**src/rtl/ps2_host_tx.sv**
```systemverilog
// PS/2 host-to-device transmitter.
// Sends one byte with inhibit/RTS, device-clocked shifting and ACK check.
module ps2_host_tx #(
  parameter int CLK_FREQ       = 50000000,
  parameter int INHIBIT_CYCLES = CLK_FREQ / 10000,
  parameter int FILTER_LEN     = 8,
  parameter int TIMEOUT_CYCLES = CLK_FREQ / 66
) (
  input  logic       clk,
  input  logic       rst,
  input  logic [7:0] tx_data,
  input  logic       tx_valid,
  output logic       tx_ready,
  input  logic       ps2_clk_in,
  input  logic       ps2_data_in,
  output logic       ps2_clk_oe,
  output logic       ps2_data_oe,
  output logic       busy,
  output logic       tx_done,
  output logic       tx_error
);

  localparam int FW = $clog2(FILTER_LEN + 1);
  localparam int IW = $clog2(INHIBIT_CYCLES + 1);
  localparam int TW = $clog2(TIMEOUT_CYCLES + 1);

  localparam logic [FW-1:0] F_LAST = FW'(FILTER_LEN - 1);
  localparam logic [IW-1:0] I_LAST = IW'(INHIBIT_CYCLES);
  localparam logic [TW-1:0] T_LAST = TW'(TIMEOUT_CYCLES - 1);

  typedef enum logic [2:0] {
    IDLE,
    INHIBIT,
    START,
    SEND,
    ACK,
    RECOVER
  } state_t;

  state_t        state;
  logic          clk_s1;
  logic          clk_s2;
  logic          data_s1;
  logic          data_s2;
  logic          fclk;
  logic [FW-1:0] fcnt;
  logic          fall;
  logic [7:0]    data_q;
  logic          par_q;
  logic [3:0]    bit_idx;
  logic [IW-1:0] inh_cnt;
  logic [TW-1:0] wd_cnt;
  logic          ok;
  logic          wd_hit;

  assign wd_hit = (wd_cnt == T_LAST);

  // Synchronize both lines and debounce the clock into fclk / fall.
  always_ff @(posedge clk) begin
    if (rst) begin
      clk_s1  <= 1'b1;
      clk_s2  <= 1'b1;
      data_s1 <= 1'b1;
      data_s2 <= 1'b1;
      fclk    <= 1'b1;
      fcnt    <= '0;
      fall    <= 1'b0;
    end else begin
      clk_s1  <= ps2_clk_in;
      clk_s2  <= clk_s1;
      data_s1 <= ps2_data_in;
      data_s2 <= data_s1;
      fall    <= 1'b0;
      if (clk_s2 == fclk) begin
        fcnt <= '0;
      end else if (fcnt == F_LAST) begin
        fclk <= clk_s2;
        fcnt <= '0;
        fall <= fclk;
      end else begin
        fcnt <= fcnt + 1'b1;
      end
    end
  end

  // Frame sequencer with registered line drives and status pulses.
  always_ff @(posedge clk) begin
    if (rst) begin
      state       <= IDLE;
      data_q      <= '0;
      par_q       <= 1'b0;
      bit_idx     <= '0;
      inh_cnt     <= '0;
      wd_cnt      <= '0;
      ok          <= 1'b0;
      ps2_clk_oe  <= 1'b0;
      ps2_data_oe <= 1'b0;
      busy        <= 1'b0;
      tx_ready    <= 1'b1;
      tx_done     <= 1'b0;
      tx_error    <= 1'b0;
    end else begin
      tx_done  <= 1'b0;
      tx_error <= 1'b0;
      unique case (state)
        IDLE: begin
          ps2_clk_oe  <= 1'b0;
          ps2_data_oe <= 1'b0;
          if (tx_valid && tx_ready) begin
            data_q   <= tx_data;
            par_q    <= ~^tx_data;
            inh_cnt  <= '0;
            wd_cnt   <= '0;
            bit_idx  <= '0;
            busy     <= 1'b1;
            tx_ready <= 1'b0;
            state    <= INHIBIT;
          end
        end
        INHIBIT: begin
          ps2_clk_oe <= 1'b1;
          if (inh_cnt == I_LAST) begin
            ps2_data_oe <= 1'b1;
            state       <= START;
          end else begin
            inh_cnt <= inh_cnt + 1'b1;
          end
        end
        START: begin
          ps2_clk_oe  <= 1'b0;
          ps2_data_oe <= 1'b1;
          bit_idx     <= '0;
          wd_cnt      <= '0;
          state       <= SEND;
        end
        SEND: begin
          if (fall) begin
            wd_cnt  <= '0;
            bit_idx <= bit_idx + 1'b1;
            if (bit_idx < 4'd8) begin
              ps2_data_oe <= ~data_q[bit_idx[2:0]];
            end else if (bit_idx == 4'd8) begin
              ps2_data_oe <= ~par_q;
            end else begin
              ps2_data_oe <= 1'b0;
              state       <= ACK;
            end
          end else if (wd_hit) begin
            ps2_clk_oe  <= 1'b0;
            ps2_data_oe <= 1'b0;
            tx_error    <= 1'b1;
            busy        <= 1'b0;
            tx_ready    <= 1'b1;
            state       <= IDLE;
          end else begin
            wd_cnt <= wd_cnt + 1'b1;
          end
        end
        ACK: begin
          if (fall) begin
            wd_cnt <= '0;
            ok     <= ~data_s2;
            state  <= RECOVER;
          end else if (wd_hit) begin
            ps2_clk_oe  <= 1'b0;
            ps2_data_oe <= 1'b0;
            tx_error    <= 1'b1;
            busy        <= 1'b0;
            tx_ready    <= 1'b1;
            state       <= IDLE;
          end else begin
            wd_cnt <= wd_cnt + 1'b1;
          end
        end
        RECOVER: begin
          if (fclk && data_s2) begin
            tx_done  <= ok;
            tx_error <= ~ok;
            busy     <= 1'b0;
            tx_ready <= 1'b1;
            state    <= IDLE;
          end else if (fall) begin
            wd_cnt <= '0;
          end else if (wd_hit) begin
            ps2_clk_oe  <= 1'b0;
            ps2_data_oe <= 1'b0;
            tx_error    <= 1'b1;
            busy        <= 1'b0;
            tx_ready    <= 1'b1;
            state       <= IDLE;
          end else begin
            wd_cnt <= wd_cnt + 1'b1;
          end
        end
        default: begin
          state <= IDLE;
        end
      endcase
    end
  end

endmodule
```
**config.mk**
```make
export PLATFORM = asap7
export DESIGN_NAME = ps2_host_tx
export DESIGN_NICKNAME = d
export VERILOG_FILES = /design/src/rtl/ps2_host_tx.sv
export SDC_FILE = /design/constraint.sdc
export NUM_CORES = 1
export LEC_CHECK = 0
export ABC_CLOCK_PERIOD_IN_PS = 293
export BUFFER_PORTS_ARGS = -buffer_cell BUFx2_ASAP7_75t_R
export CAP_MARGIN = 20
export CORE_UTILIZATION = 55
export CORNER = BC
export DETAILED_ROUTE_END_ITERATION = 8
export GPL_ROUTABILITY_DRIVEN = 1
export PLACE_DENSITY = 0.75
export SETUP_SLACK_MARGIN = 30.0
export SLEW_MARGIN = 25
export SYNTH_ARGS = -nofsm -noshare
export SYNTH_HDL_FRONTEND = slang
export SYNTH_SLANG_ARGS = --single-unit
```
**constraint.sdc**
```tcl
# times in ps, capacitances in fF
create_clock -name clk -period 293 [get_ports clk]
set_input_delay 14.65 -clock clk [delete_from_list [all_inputs] [get_ports clk]]
set_output_delay 14.65 -clock clk [all_outputs]
set_load 1 [all_outputs]
```
Word level (Yosys, flattened, before mapping). Index checks and enable logic that the tools add are counted. W data, S select, Z words.

Equality and inequality tests: 18. Add/subtract/negate cells: 4. Mux-type cells: 49. Reductions and logical operators: 25. $lt $le $gt $ge: 2. Bitwise logic cells: 8.

Operators with widths (number): $mux W20 (4); $pmux W20 S4 (1); $mux W3 (9); $mux W13 (2); $pmux W13 S2 (1); $mux W1 (22); $add A20 B1 Y20 const B (1); $eq A20 B20 Y1 const B (1); $pmux W3 S6 (1); $add A13 B1 Y13 const B (1); $eq A13 B13 Y1 const B (1); $pmux W4 S3 (1); $reduce_and A3 Y1 (4); $ne A2 B2 Y1 const B (5); $reduce_and A2 Y1 (5); $ne A3 B3 Y1 const B (3); $reduce_or A3 Y1 (3); $add A4 B1 Y4 const B (2); $mux W4 (2); $not A1 Y1 (8); $reduce_bool A4 Y1 (2); $reduce_xnor A8 Y1 (1); $eq A3 B2 Y1 const B (2); $eq A3 B3 Y1 const B (2); other kinds (18) (22).

Word-level logic and storage cells: 126. Bits of input ports: 13. Output and inout port bits: 6. Flip-flop bits (word level): 66.

Logic depth before layout (Yosys ltp). Gate-level depths: netlist of run 1.

Depth after elaboration: 6. Gate-level depth with buffers: 8. Depth with buffers taken out: 6.

Worst setup path after synthesis of run 1. OpenSTA, ideal clock, no wires.

Path kind: register to register. From: reg wd_cnt[8]. To: reg wd_cnt[18]. Arrival time: 228.5 ps. Library setup time: 10.1 ps. Data required time: 282.9 ps. Path buffers: 1. Cell stages (with the launch flop): 8. Path slack: 54.4 ps. Period minus slack after synthesis: 238.6 ps. Cells stage by stage: DFFHQNx1 > OR4x1 > OR5x1 > OR5x1 > BUFx6f > AND3x2 > AO21x1 > OA211x2.

Cells in the longest elaborated chain, start to end: 5. Elaborated cells between the ends (all ways): 6. Those cells by class: add/sub: 1; eq/ne: 1; mux: 4.

Ends and longest elaborated chain: start, declared (RTL line 52) `logic [TW-1:0] wd_cnt;`; start signal, assigned (RTL line 156) `wd_cnt <= wd_cnt + 1'b1;`; start signal, assigned (RTL line 172) `wd_cnt <= wd_cnt + 1'b1;`; start signal, assigned (RTL line 192) `wd_cnt <= wd_cnt + 1'b1;`; $add A20 B1 Y20 or $eq A20 B20 Y1 (tied branches); $mux W20 * (RTL line 148, 164, 184); $mux W20 * (RTL line 137) `if (fall) begin`; $mux W20 (RTL line 176) `if (fclk && data_s2) begin`; $pmux W20 S4 * (RTL line 105) `unique case (state)`.

Mark *: on every way between the ends. The rest lies on a longest branch, timed or not. The select of a mux whose other input is x is not followed. A chain may end at the register's enable or synchronous reset.

Worst setup path after layout of run 1.
From: reg wd_cnt[8]. To: reg wd_cnt[14].

The elaborated chain is that of the path after synthesis.

==> impl_metrics.yaml, run 1 <==
power_and_ir_drop:
  internal_power_w: 0.000776
  pwr-share-seq_pct: 38.3
  p_sw_w: 0.000400
  p_comb_share_pct: 34.4
  clkPwrFrac_pct: 27.3
  swShare_pct: 34.0
  p_per_area_nw_per_um2: 20500
  p_leak_nw: 35.8
  vdd_ir_drop_max_mv: 7.26
critical_path:
  crit_type: "flip-flop to flip-flop"
  cp-start-kind: "flip-flop"
  crit_fanout: 9
  required_ps: 332
  critPathCaptureType: "flip-flop"
  critPathArrivalTime_ps: 297
finish:
  nNetsFinal: 455
  n_fill_cell: 472
  utilization_pct: 63.4
  drive_gt1_share_pct: 34.0
  antenna_cells: 0
  design_area_um2: 57.2
  syn2layout_area_growth_pct: 12.7
  final_cells: 517
clocking:
  clock_latency_ps: 47
  cts_resized: 0
  max-clock-path-buffers: 2
  cts-root-buf: "BUFx2"
  h-tree-depth: 3
  cts_sinks: 66
  cts_tree: "done"
  cts-buffers-inserted: 9
  clk_pin_slew_worst_paths_ps: 28
  postCtsSetupBuffers: 0
timing:
  finalSetupViolCount: 0
  final-max-slew-violation-count: 0
  tns_ps: 0
  final-hold-violation-count: 0
  worst_slew_pin_slew_ps: 81.1
  period_minus_slack_ps: 257
  fin_crit_sh_pct: 87.8
  timing.fmax_ghz: 3.89
  setup_ws_ps: 35.9
  rsz0062_at_grt: "true"
  finClkSkew_ps: 3.70
  max-slew-margin-rel_pct: 74.7
die:
  dieArea_um2: 135
  ioPinCount: 19
  core.rowCount: 35
  die_h_um: 11.6
  die_w_um: 11.6
  initial_core_util_pct: 56.3
  coreArea_um2: 90.3
place:
  placed_cells: 479
  placedInstanceArea_um2: 53.4
  pre_cts_ws_ps: 37.9
  gp_congestion: 0.511
  io_buffers: 18
  place_hpwl_um: 600
drt:
  wire_per_inst_um: 1.66
  route.m3.wl_um: 420
  remaining_drc_errors: 0
  wl_um: 857
  m2Wirelength_um: 348
  via_count: 3612
  first_iter_violations: 118
  dr.pass1.iters: 3
  wl_m4_um: 62
  postRouteAntennaNets: 0
  routed_via_density: 6.99
global_route:
  grt_pass1_wl_um: 1460
  track_usage_pct: 8.06
  grt_pass1_vias: 3484
  grt_start_max_net_pins: 23
  overflow: 0
synth:
  syn_inst: 402
  synth_area_leaders: "DFFHQNx1 (38%), NAND2x1 (5.3%), OA211x2 (4.8%), XNOR2x2 (4.7%), OR3x1 (4.6%)"
  postSynthAreaPerCell_um2: 0.126
  ys_warn_count: 1
  synth.largest_area_cell: "DFFHQNx1"
  netlist.area_leader.share_pct: 37.9
  synthesis.nets: 415
  ys_ff_latch: 66
  yosysSeqAreaShare_pct: 37.9
  netlist_area_um2: 50.8
  synth_cell_types: 32
job:
  maxCapViolations: 0
hold_path:
  hold_path_class: "input port to flip-flop"
outcome:
  status: "complete, no violations"
==> synth_stat cells (all sizes together) <==
cell,instances
OR2,12
AO221,3
OA211,21
AO21,21
XOR2,3
NAND2,31
DFFHQN,66
OR5,6
BUF,18
NAND3,2
AOI221,1
AOI211,1
AOI21,9
AND5,1
AND4,8
AO22,3
AND2,19
OR4,14
AOI22,1
AO32,2
AND3,26
NOR2,12
NOR3,4
XNOR2,15
OA21,14
OR3,27
INV,48
OAI21,14
==> cell families (layout without fill, tap and decap cells) <==
| logic type | after synthesis | count (layout) | synth area share, % |
|---|---|---|---|
| and+or+nand+nor | 162 | 162 | 29.9 |
| buffers and inverters | 66 | 111 | 6.86 |
| AOI/OAI and AO/OA | 90 | 90 | 19.7 |
| xor gates and xnor gates | 18 | 18 | 5.68 |
| DFF | 66 | 66 | 37.9 |
==> cells in the final DEF (no fill, tap or decap), drive strengths merged, types with 14 or more instances in the layout <==
cell type,n
AND2,19
AND3,26
AO21,21
BUF,60
DFFHQN,66
INV,51
NAND2,31
OA21,14
OA211,21
OAI21,14
OR3,27
OR4,14
XNOR2,15
==> critical path: stages (launching register included) <==
cell      delay [ps]
DFFHQNx1          50
OR4x1             33
OR5x1             39
OR5x1             48
NAND3x1           38
OA21x2            26
OA21x2            15
==> per-layer routing <==
layer | up-vias | global-route usage, % | part of all wire, %
M7 | - | 0 | 0
M6 | 0 | 0 | 0
M5 | 0 | 2.94 | 2.9
M4 | 27 | 1.86 | 7.2
M3 | 164 | 16.1 | 49
M2 | 1946 | 18.4 | 41
M1 | 1475 | - | -
==> power by group through the flow <==
stage / clock network [W] / logic (W) / registers (W)
3_3_place_gp: 0 / 0.000394 / 0.000464
3_5_place_dp: 0 / 0.000395 / 0.000464
4_1_cts: 0.000322 / 0.000404 / 0.000450
2_1_floorplan: 0 / 0.000368 / 0.000450
5_1_grt: 0.000332 / 0.000422 / 0.000454
6_report: 0.000321 / 0.000405 / 0.000450
==> worst paths after layout <==
path / to / cells past startpoint / start / slack [ps]
hold reg to reg: data_s2 / 1 / data_s1 / 31
setup reg to reg: wd_cnt[14] / 6 / wd_cnt[8] / 36
setup / recovery: wd_cnt[14] / 6 / wd_cnt[8] / 36
hold / removal: clk_s1 / 4 / ps2_clk_in / 3
==> sequential cells by signal, indices dropped and copies added (netlist names), 3 cells and up <==
name and flops:
wd_cnt 20, inh_cnt 13, data_q 8, bit_idx 4, fcnt 4, state 3
==> repair_timing <==
action	CTS	global route
endpoints found under the hold margin	17	0
hold buffers	22	0
endpoints found under the setup margin	0	1
==> metrics by stage <==
step           hold slack [ps]  power (W)
6_report                  2.61    0.00118
5_1_grt                  0.185    0.00121
4_1_cts                   1.13    0.00118
3_5_place_dp              30.8   0.000859
3_3_place_gp              30.5   0.000858
2_1_floorplan             19.2   0.000818
==> layout make-up <==
type | instances | area [µm²] | share of cell area [%]
Sequential cell | 66 | 19.2 | 33.6
Multi-Input combinational cell | 270 | 28.1 | 49.1
Inverter | 48 | 2.10 | 3.67
Tap cell | 70 | 2.04 | 3.57
Timing Repair Buffer | 47 | 3.53 | 6.16
Clock buffer | 13 | 2.00 | 3.49
Clock inverter | 3 | 0.248 | 0.433
No activity file was read; power rests on OpenSTA's default activity.
==> inputs of run 2 (changes only) <==
--- a/config.mk
+++ b/config.mk
@@ -10,6 +10,7 @@
 export CAP_MARGIN = 20
 export CORE_UTILIZATION = 55
 export CORNER = BC
+export CTS_BUF_LIST = BUFx4_ASAP7_75t_R
 export DETAILED_ROUTE_END_ITERATION = 8
 export GPL_ROUTABILITY_DRIVEN = 1
 export PLACE_DENSITY = 0.75
==> run 2 against run 1 <==
Non-clock buffer count shrank 2; clock power shrank 31%; clock skew shrank 1.0 ps; die area is the same; via count shrank 1.3%; maximum frequency grew 0.96%; sequential share of layout area grew 0.56 points; cell count shrank 0.39%; clock-buffer cell count shrank 4; critical path depth is the same; highest routed layer unchanged.
==> impl_metrics.yaml, run 2 (synthesis gave the netlist of run 1 again) <==
finish:
  layout_common_cells: "DFFHQNx1 (66), INVx1 (48), BUFx2 (38), NAND2x1 (31), OR3x1 (27)"
  drive_gt1_share_pct: 33.7
  n_fill_cell: 472
  regArea_um2: 19.2
  top_regs: "wd_cnt (20), inh_cnt (13), data_q (8)"
  design_area_um2: 56.3
  largest_reg_flops: 20
  mostFrequentLayoutCell: "DFFHQNx1"
  multi_input_comb_area_um2: 28.1
  nNetsFinal: 453
  regMostFlops: "wd_cnt"
  antenna_cells: 0
  syn2layout_area_growth_pct: 10.8
clocking:
  cts_sinks: 66
  max-clock-path-buffers: 2
  clock_latency_ps: 46
  postCtsSetupBuffers: 0
  h-tree-depth: 3
  cts-buffers-inserted: 9
  clk_pin_slew_worst_paths_ps: 18
  cts_tree: "done"
  cts-root-buf: "BUFx4"
  cts_resized: 0
global_route:
  overflow: 0
  grt_pass1_wl_um: 1430
  grt_pass1_vias: 3426
  grt_start_max_net_pins: 23
  track_usage_pct: 7.88
place:
  io_buffers: 18
  place_hpwl_um: 600
  gp_congestion: 0.511
  placedInstanceArea_um2: 53.4
  pre_cts_ws_ps: 37.9
critical_path:
  endpoint: "wd_cnt[14]"
  reg2regPathDepth: 6
  critPathCaptureType: "flip-flop"
  worstReg2RegStart: "wd_cnt[8]"
  regToRegSetupSlack_ps: 38
  r2r-end: "wd_cnt[14]"
  worst_setup_path_startpoint: "wd_cnt[8]"
  crit_type: "flip-flop to flip-flop"
  critPathArrivalTime_ps: 294
  cp-start-kind: "flip-flop"
  crit_fanout: 9
  required_ps: 332
timing:
  final-hold-violation-count: 0
  worst_slew_pin_slew_ps: 80.3
  tns_ps: 0
  finClkSkew_ps: 2.70
  timing.fmax_ghz: 3.93
  rsz0062_at_grt: "false"
  period_minus_slack_ps: 255
  setup_ws_ps: 38.3
  fin_crit_sh_pct: 86.9
  max-slew-margin-rel_pct: 74.9
  finalSetupViolCount: 0
  fin_hold_ws_ps: 1.82
  final-max-slew-violation-count: 0
die:
  core.rowCount: 35
  ioPinCount: 19
  die_w_um: 11.6
  coreArea_um2: 90.3
  dieArea_um2: 135
  initial_core_util_pct: 56.3
  die_h_um: 11.6
outcome:
  status: "complete, no violations"
drt:
  routed_via_density: 6.92
  dr.pass1.iters: 4
  via_count: 3564
  first_iter_violations: 127
  wl_um: 852
  postRouteAntennaNets: 0
  wire_per_inst_um: 1.65
  remaining_drc_errors: 0
power_and_ir_drop:
  p_total_w: 0.00108
  vdd_ir_drop_max_mv: 5.96
  p_per_area_nw_per_um2: 19100
  p_leak_nw: 34.9
job:
  maxCapViolations: 0
hold_path:
  hold_path_class: "input port to flip-flop"
-- run 2: where the power goes --
part | switching [W] | internal (W) | total (W)
Combinational | 0.000221 | 0.000183 | 0.000405
Sequential | 0.0000421 | 0.000409 | 0.000451
Clock | 0.000136 | 0.0000860 | 0.000222
-- run 2: final cells by class --
type	count	area share (%)
multi-input combinational	270	49.9
sequential	66	34.2
timing repair buffer	45	6.01
inverter	48	3.73
tap	70	3.63
clock buffer	9	1.63
clock inverter	7	0.958
-- run 2: worst min-delay path by stage --
stage,startpoint,endpoint,slack [ps],cells after the start
floorplan,ps2_clk_in,clk_s1,19,1
global placement,data_s1,data_s2,31,1
detailed placement,data_s1,data_s2,31,1
CTS,tx_data[4],data_q[4],0.2,3
global route,tx_data[3],data_q[3],0.6,3
finish,tx_data[1],data_q[1],2,3
-- run 2: worst max-delay path, cell delays in order, from the launching register on --
cell,delay (ps)
DFFHQNx1,47
OR4x1,33
OR5x1,39
OR5x1,48
NAND3x1,38
OA21x2,26
OA21x2,15
-- run 2: routing by layer --
layer	vias to the layer above	wire length, µm	GRT usage [%]
M3	163	415	15.7
M2	1908	350	18.3
M5	0	22	2.54
M6	0	0	0
M7	-	0	0
M4	22	64	1.89
M1	1471	-	-
-- run 2: what timing repair did --
| item | in CTS | in global routing |
|---|---|---|
| hold buffers | 15 | 5 |
| hold endpoints to repair | 15 | 5 |
| setup endpoints to repair | 0 | 0 |
-- run 2: stage by stage --
| stage | utilization [%] | instances |
|---|---|---|
| after detailed placement | 59.1 | 479 |
| after CTS | 61.9 | 510 |
| after global routing | 62.3 | 515 |
| final | 62.3 | 515 |
| after global placement | 59.1 | 479 |
| after floorplan | - | 402 |
==> inputs of run 3 (changes only) <==
--- a/config.mk
+++ b/config.mk
@@ -8,12 +8,15 @@
 export ABC_CLOCK_PERIOD_IN_PS = 293
 export BUFFER_PORTS_ARGS = -buffer_cell BUFx2_ASAP7_75t_R
 export CAP_MARGIN = 20
-export CORE_UTILIZATION = 55
+export CELL_PAD_IN_SITES_DETAIL_PLACEMENT = 0
+export CELL_PAD_IN_SITES_GLOBAL_PLACEMENT = 1
+export CORE_UTILIZATION = 50
 export CORNER = BC
 export CTS_BUF_LIST = BUFx4_ASAP7_75t_R
+export CTS_CLUSTER_DIAMETER = 8
 export DETAILED_ROUTE_END_ITERATION = 8
 export GPL_ROUTABILITY_DRIVEN = 1
-export PLACE_DENSITY = 0.75
+export PLACE_DENSITY_LB_ADDON = 0.1
 export SETUP_SLACK_MARGIN = 30.0
 export SLEW_MARGIN = 25
 export SYNTH_ARGS = -nofsm -noshare
==> run 3 against run 2 <==
First-iteration DRC count shrank 1.6%; critical path type unchanged; cell count grew 0.97%; highest routed layer unchanged; largest power group unchanged; sequential power about the same; sequential share of layout area shrank 0.11 points.
==> impl_metrics.yaml, run 3 (synthesis gave the netlist of run 1 again) <==
outcome:
  status: "complete, no violations"
drt:
  wire_per_inst_um: 1.67
  first_iter_violations: 125
  remaining_drc_errors: 0
  via_count: 3538
  routed_via_density: 6.80
  dr.pass1.iters: 3
  wl_um: 868
  postRouteAntennaNets: 0
clocking:
  cts_sinks: 66
  cts-buffers-inserted: 9
  postCtsSetupBuffers: 0
  max-clock-path-buffers: 2
  cts-root-buf: "BUFx4"
  hold_buffers: 20
  clock_latency_ps: 47
  clk_pin_slew_worst_paths_ps: 16
  cts_tree: "done"
  h-tree-depth: 3
  cts_resized: 0
global_route:
  overflow: 0
  groute.layer.m4.usage_pct: 2.38
  busiest_layer: "M2"
  grt_pass1_wl_um: 1480
  grt_start_max_net_pins: 23
  grt_pass1_vias: 3356
  m3_usage_pct: 14.4
  use_m2_pct: 18.1
  track_usage_pct: 7.73
hold_path:
  worst_hold_startpoint: "ps2_clk_in"
  hold_path_class: "input port to flip-flop"
  holdPathStages: 4
  min_to: "clk_s1"
timing:
  timing.fmax_ghz: 3.91
  fin_crit_sh_pct: 87.3
  rsz0062_at_grt: "false"
  final-hold-violation-count: 0
  finalSetupViolCount: 0
  tns_ps: 0
  final-max-slew-violation-count: 0
  max-slew-margin-rel_pct: 75.1
  worst_slew_pin_slew_ps: 79.7
  finClkSkew_ps: 3.15
  period_minus_slack_ps: 256
power_and_ir_drop:
  vdd_ir_drop_max_mv: 5.33
  p_per_area_nw_per_um2: 19000
  p_leak_nw: 34.9
finish:
  nNetsFinal: 455
  design_area_um2: 56.5
  drive_gt1_share_pct: 33.9
  regMostFlops: "wd_cnt"
  layout_common_cells: "DFFHQNx1 (66), INVx1 (48), BUFx2 (40), NAND2x1 (31), OR3x1 (27)"
  antenna_cells: 0
  mostFrequentLayoutCell: "DFFHQNx1"
  top_regs: "wd_cnt (20), inh_cnt (13), data_q (8)"
  largest_reg_flops: 20
  syn2layout_area_growth_pct: 11.2
die:
  die_h_um: 12.1
  dieArea_um2: 146
  core.rowCount: 37
  coreArea_um2: 100
  ioPinCount: 19
  initial_core_util_pct: 50.6
  die_w_um: 12.1
critical_path:
  critPathCaptureType: "flip-flop"
  r2r-end: "wd_cnt[14]"
  crit_type: "flip-flop to flip-flop"
  worstReg2RegStart: "wd_cnt[8]"
  cp-start-kind: "flip-flop"
  required_ps: 332
  crit_fanout: 9
  regToRegSetupSlack_ps: 37
  critPathArrivalTime_ps: 294
  reg2regPathDepth: 6
place:
  gp_congestion: 0.511
  place_hpwl_um: 612
  io_buffers: 18
  placedInstanceArea_um2: 53.5
job:
  maxCapViolations: 0
[run 3: cell types whose count changed in the layout (fill, tap and decap cells not counted), sizes merged]
| cell | change |
|---|---|
| BUF | +4 |
| INV | -3 |
[run 3: where the power goes]
part	switching, W	internal (W)
Sequential	0.0000384	0.000410
Combinational	0.000225	0.000184
Clock	0.000121	0.0000946
[run 3: how the worst max path moves through the flow]
stage	from	endpoint	slack, ps
3_5_place_dp	wd_cnt[8]	wd_cnt[14]	36
2_1_floorplan	wd_cnt[8]	wd_cnt[18]	54
4_1_cts	wd_cnt[8]	wd_cnt[14]	39
5_1_grt	wd_cnt[8]	wd_cnt[14]	33
6_report	wd_cnt[8]	wd_cnt[14]	37
3_3_place_gp	wd_cnt[8]	wd_cnt[14]	40
[run 3: critical path: stages (launching register included)]
cell and delay (ps):
DFFHQNx1 47, OR4x1 33, OR5x1 39, OR5x1 48, NAND3x1 37, OA21x2 25, OA21x2 16
[run 3: final cells by class]
cell class | count | area, µm²
Tap cell | 74 | 2.16
Sequential cell | 66 | 19.2
Inverter | 48 | 2.10
Clock inverter | 4 | 0.262
Fill cell | 557 | 43.8
Timing Repair Buffer | 47 | 3.53
Clock buffer | 11 | 1.12
Multi-Input combinational cell | 270 | 28.1
[run 3: stage by stage]
step | hold slack (ps) | utilization (%) | std cells | power [W] | worst slack (ps)
floorplan | 19.2 | - | 402 | 0.000818 | 54.4
global placement | 30.6 | 53.3 | 483 | 0.000860 | 39.7
detailed placement | 30.7 | 53.3 | 483 | 0.000860 | 35.8
CTS | 0.132 | 56.2 | 518 | 0.00107 | 38.5
global route | 1.50 | 56.3 | 520 | 0.00111 | 32.7
finish | 4.23 | 56.3 | 520 | 0.00107 | 37.3
[run 3: metal layers]
metal  routed length [µm]  share of wire, %
M2                    385                44
M3                    408                47
M4                     46               5.3
M5                     27               3.1
M6                      0                 0
M7                      0                 0
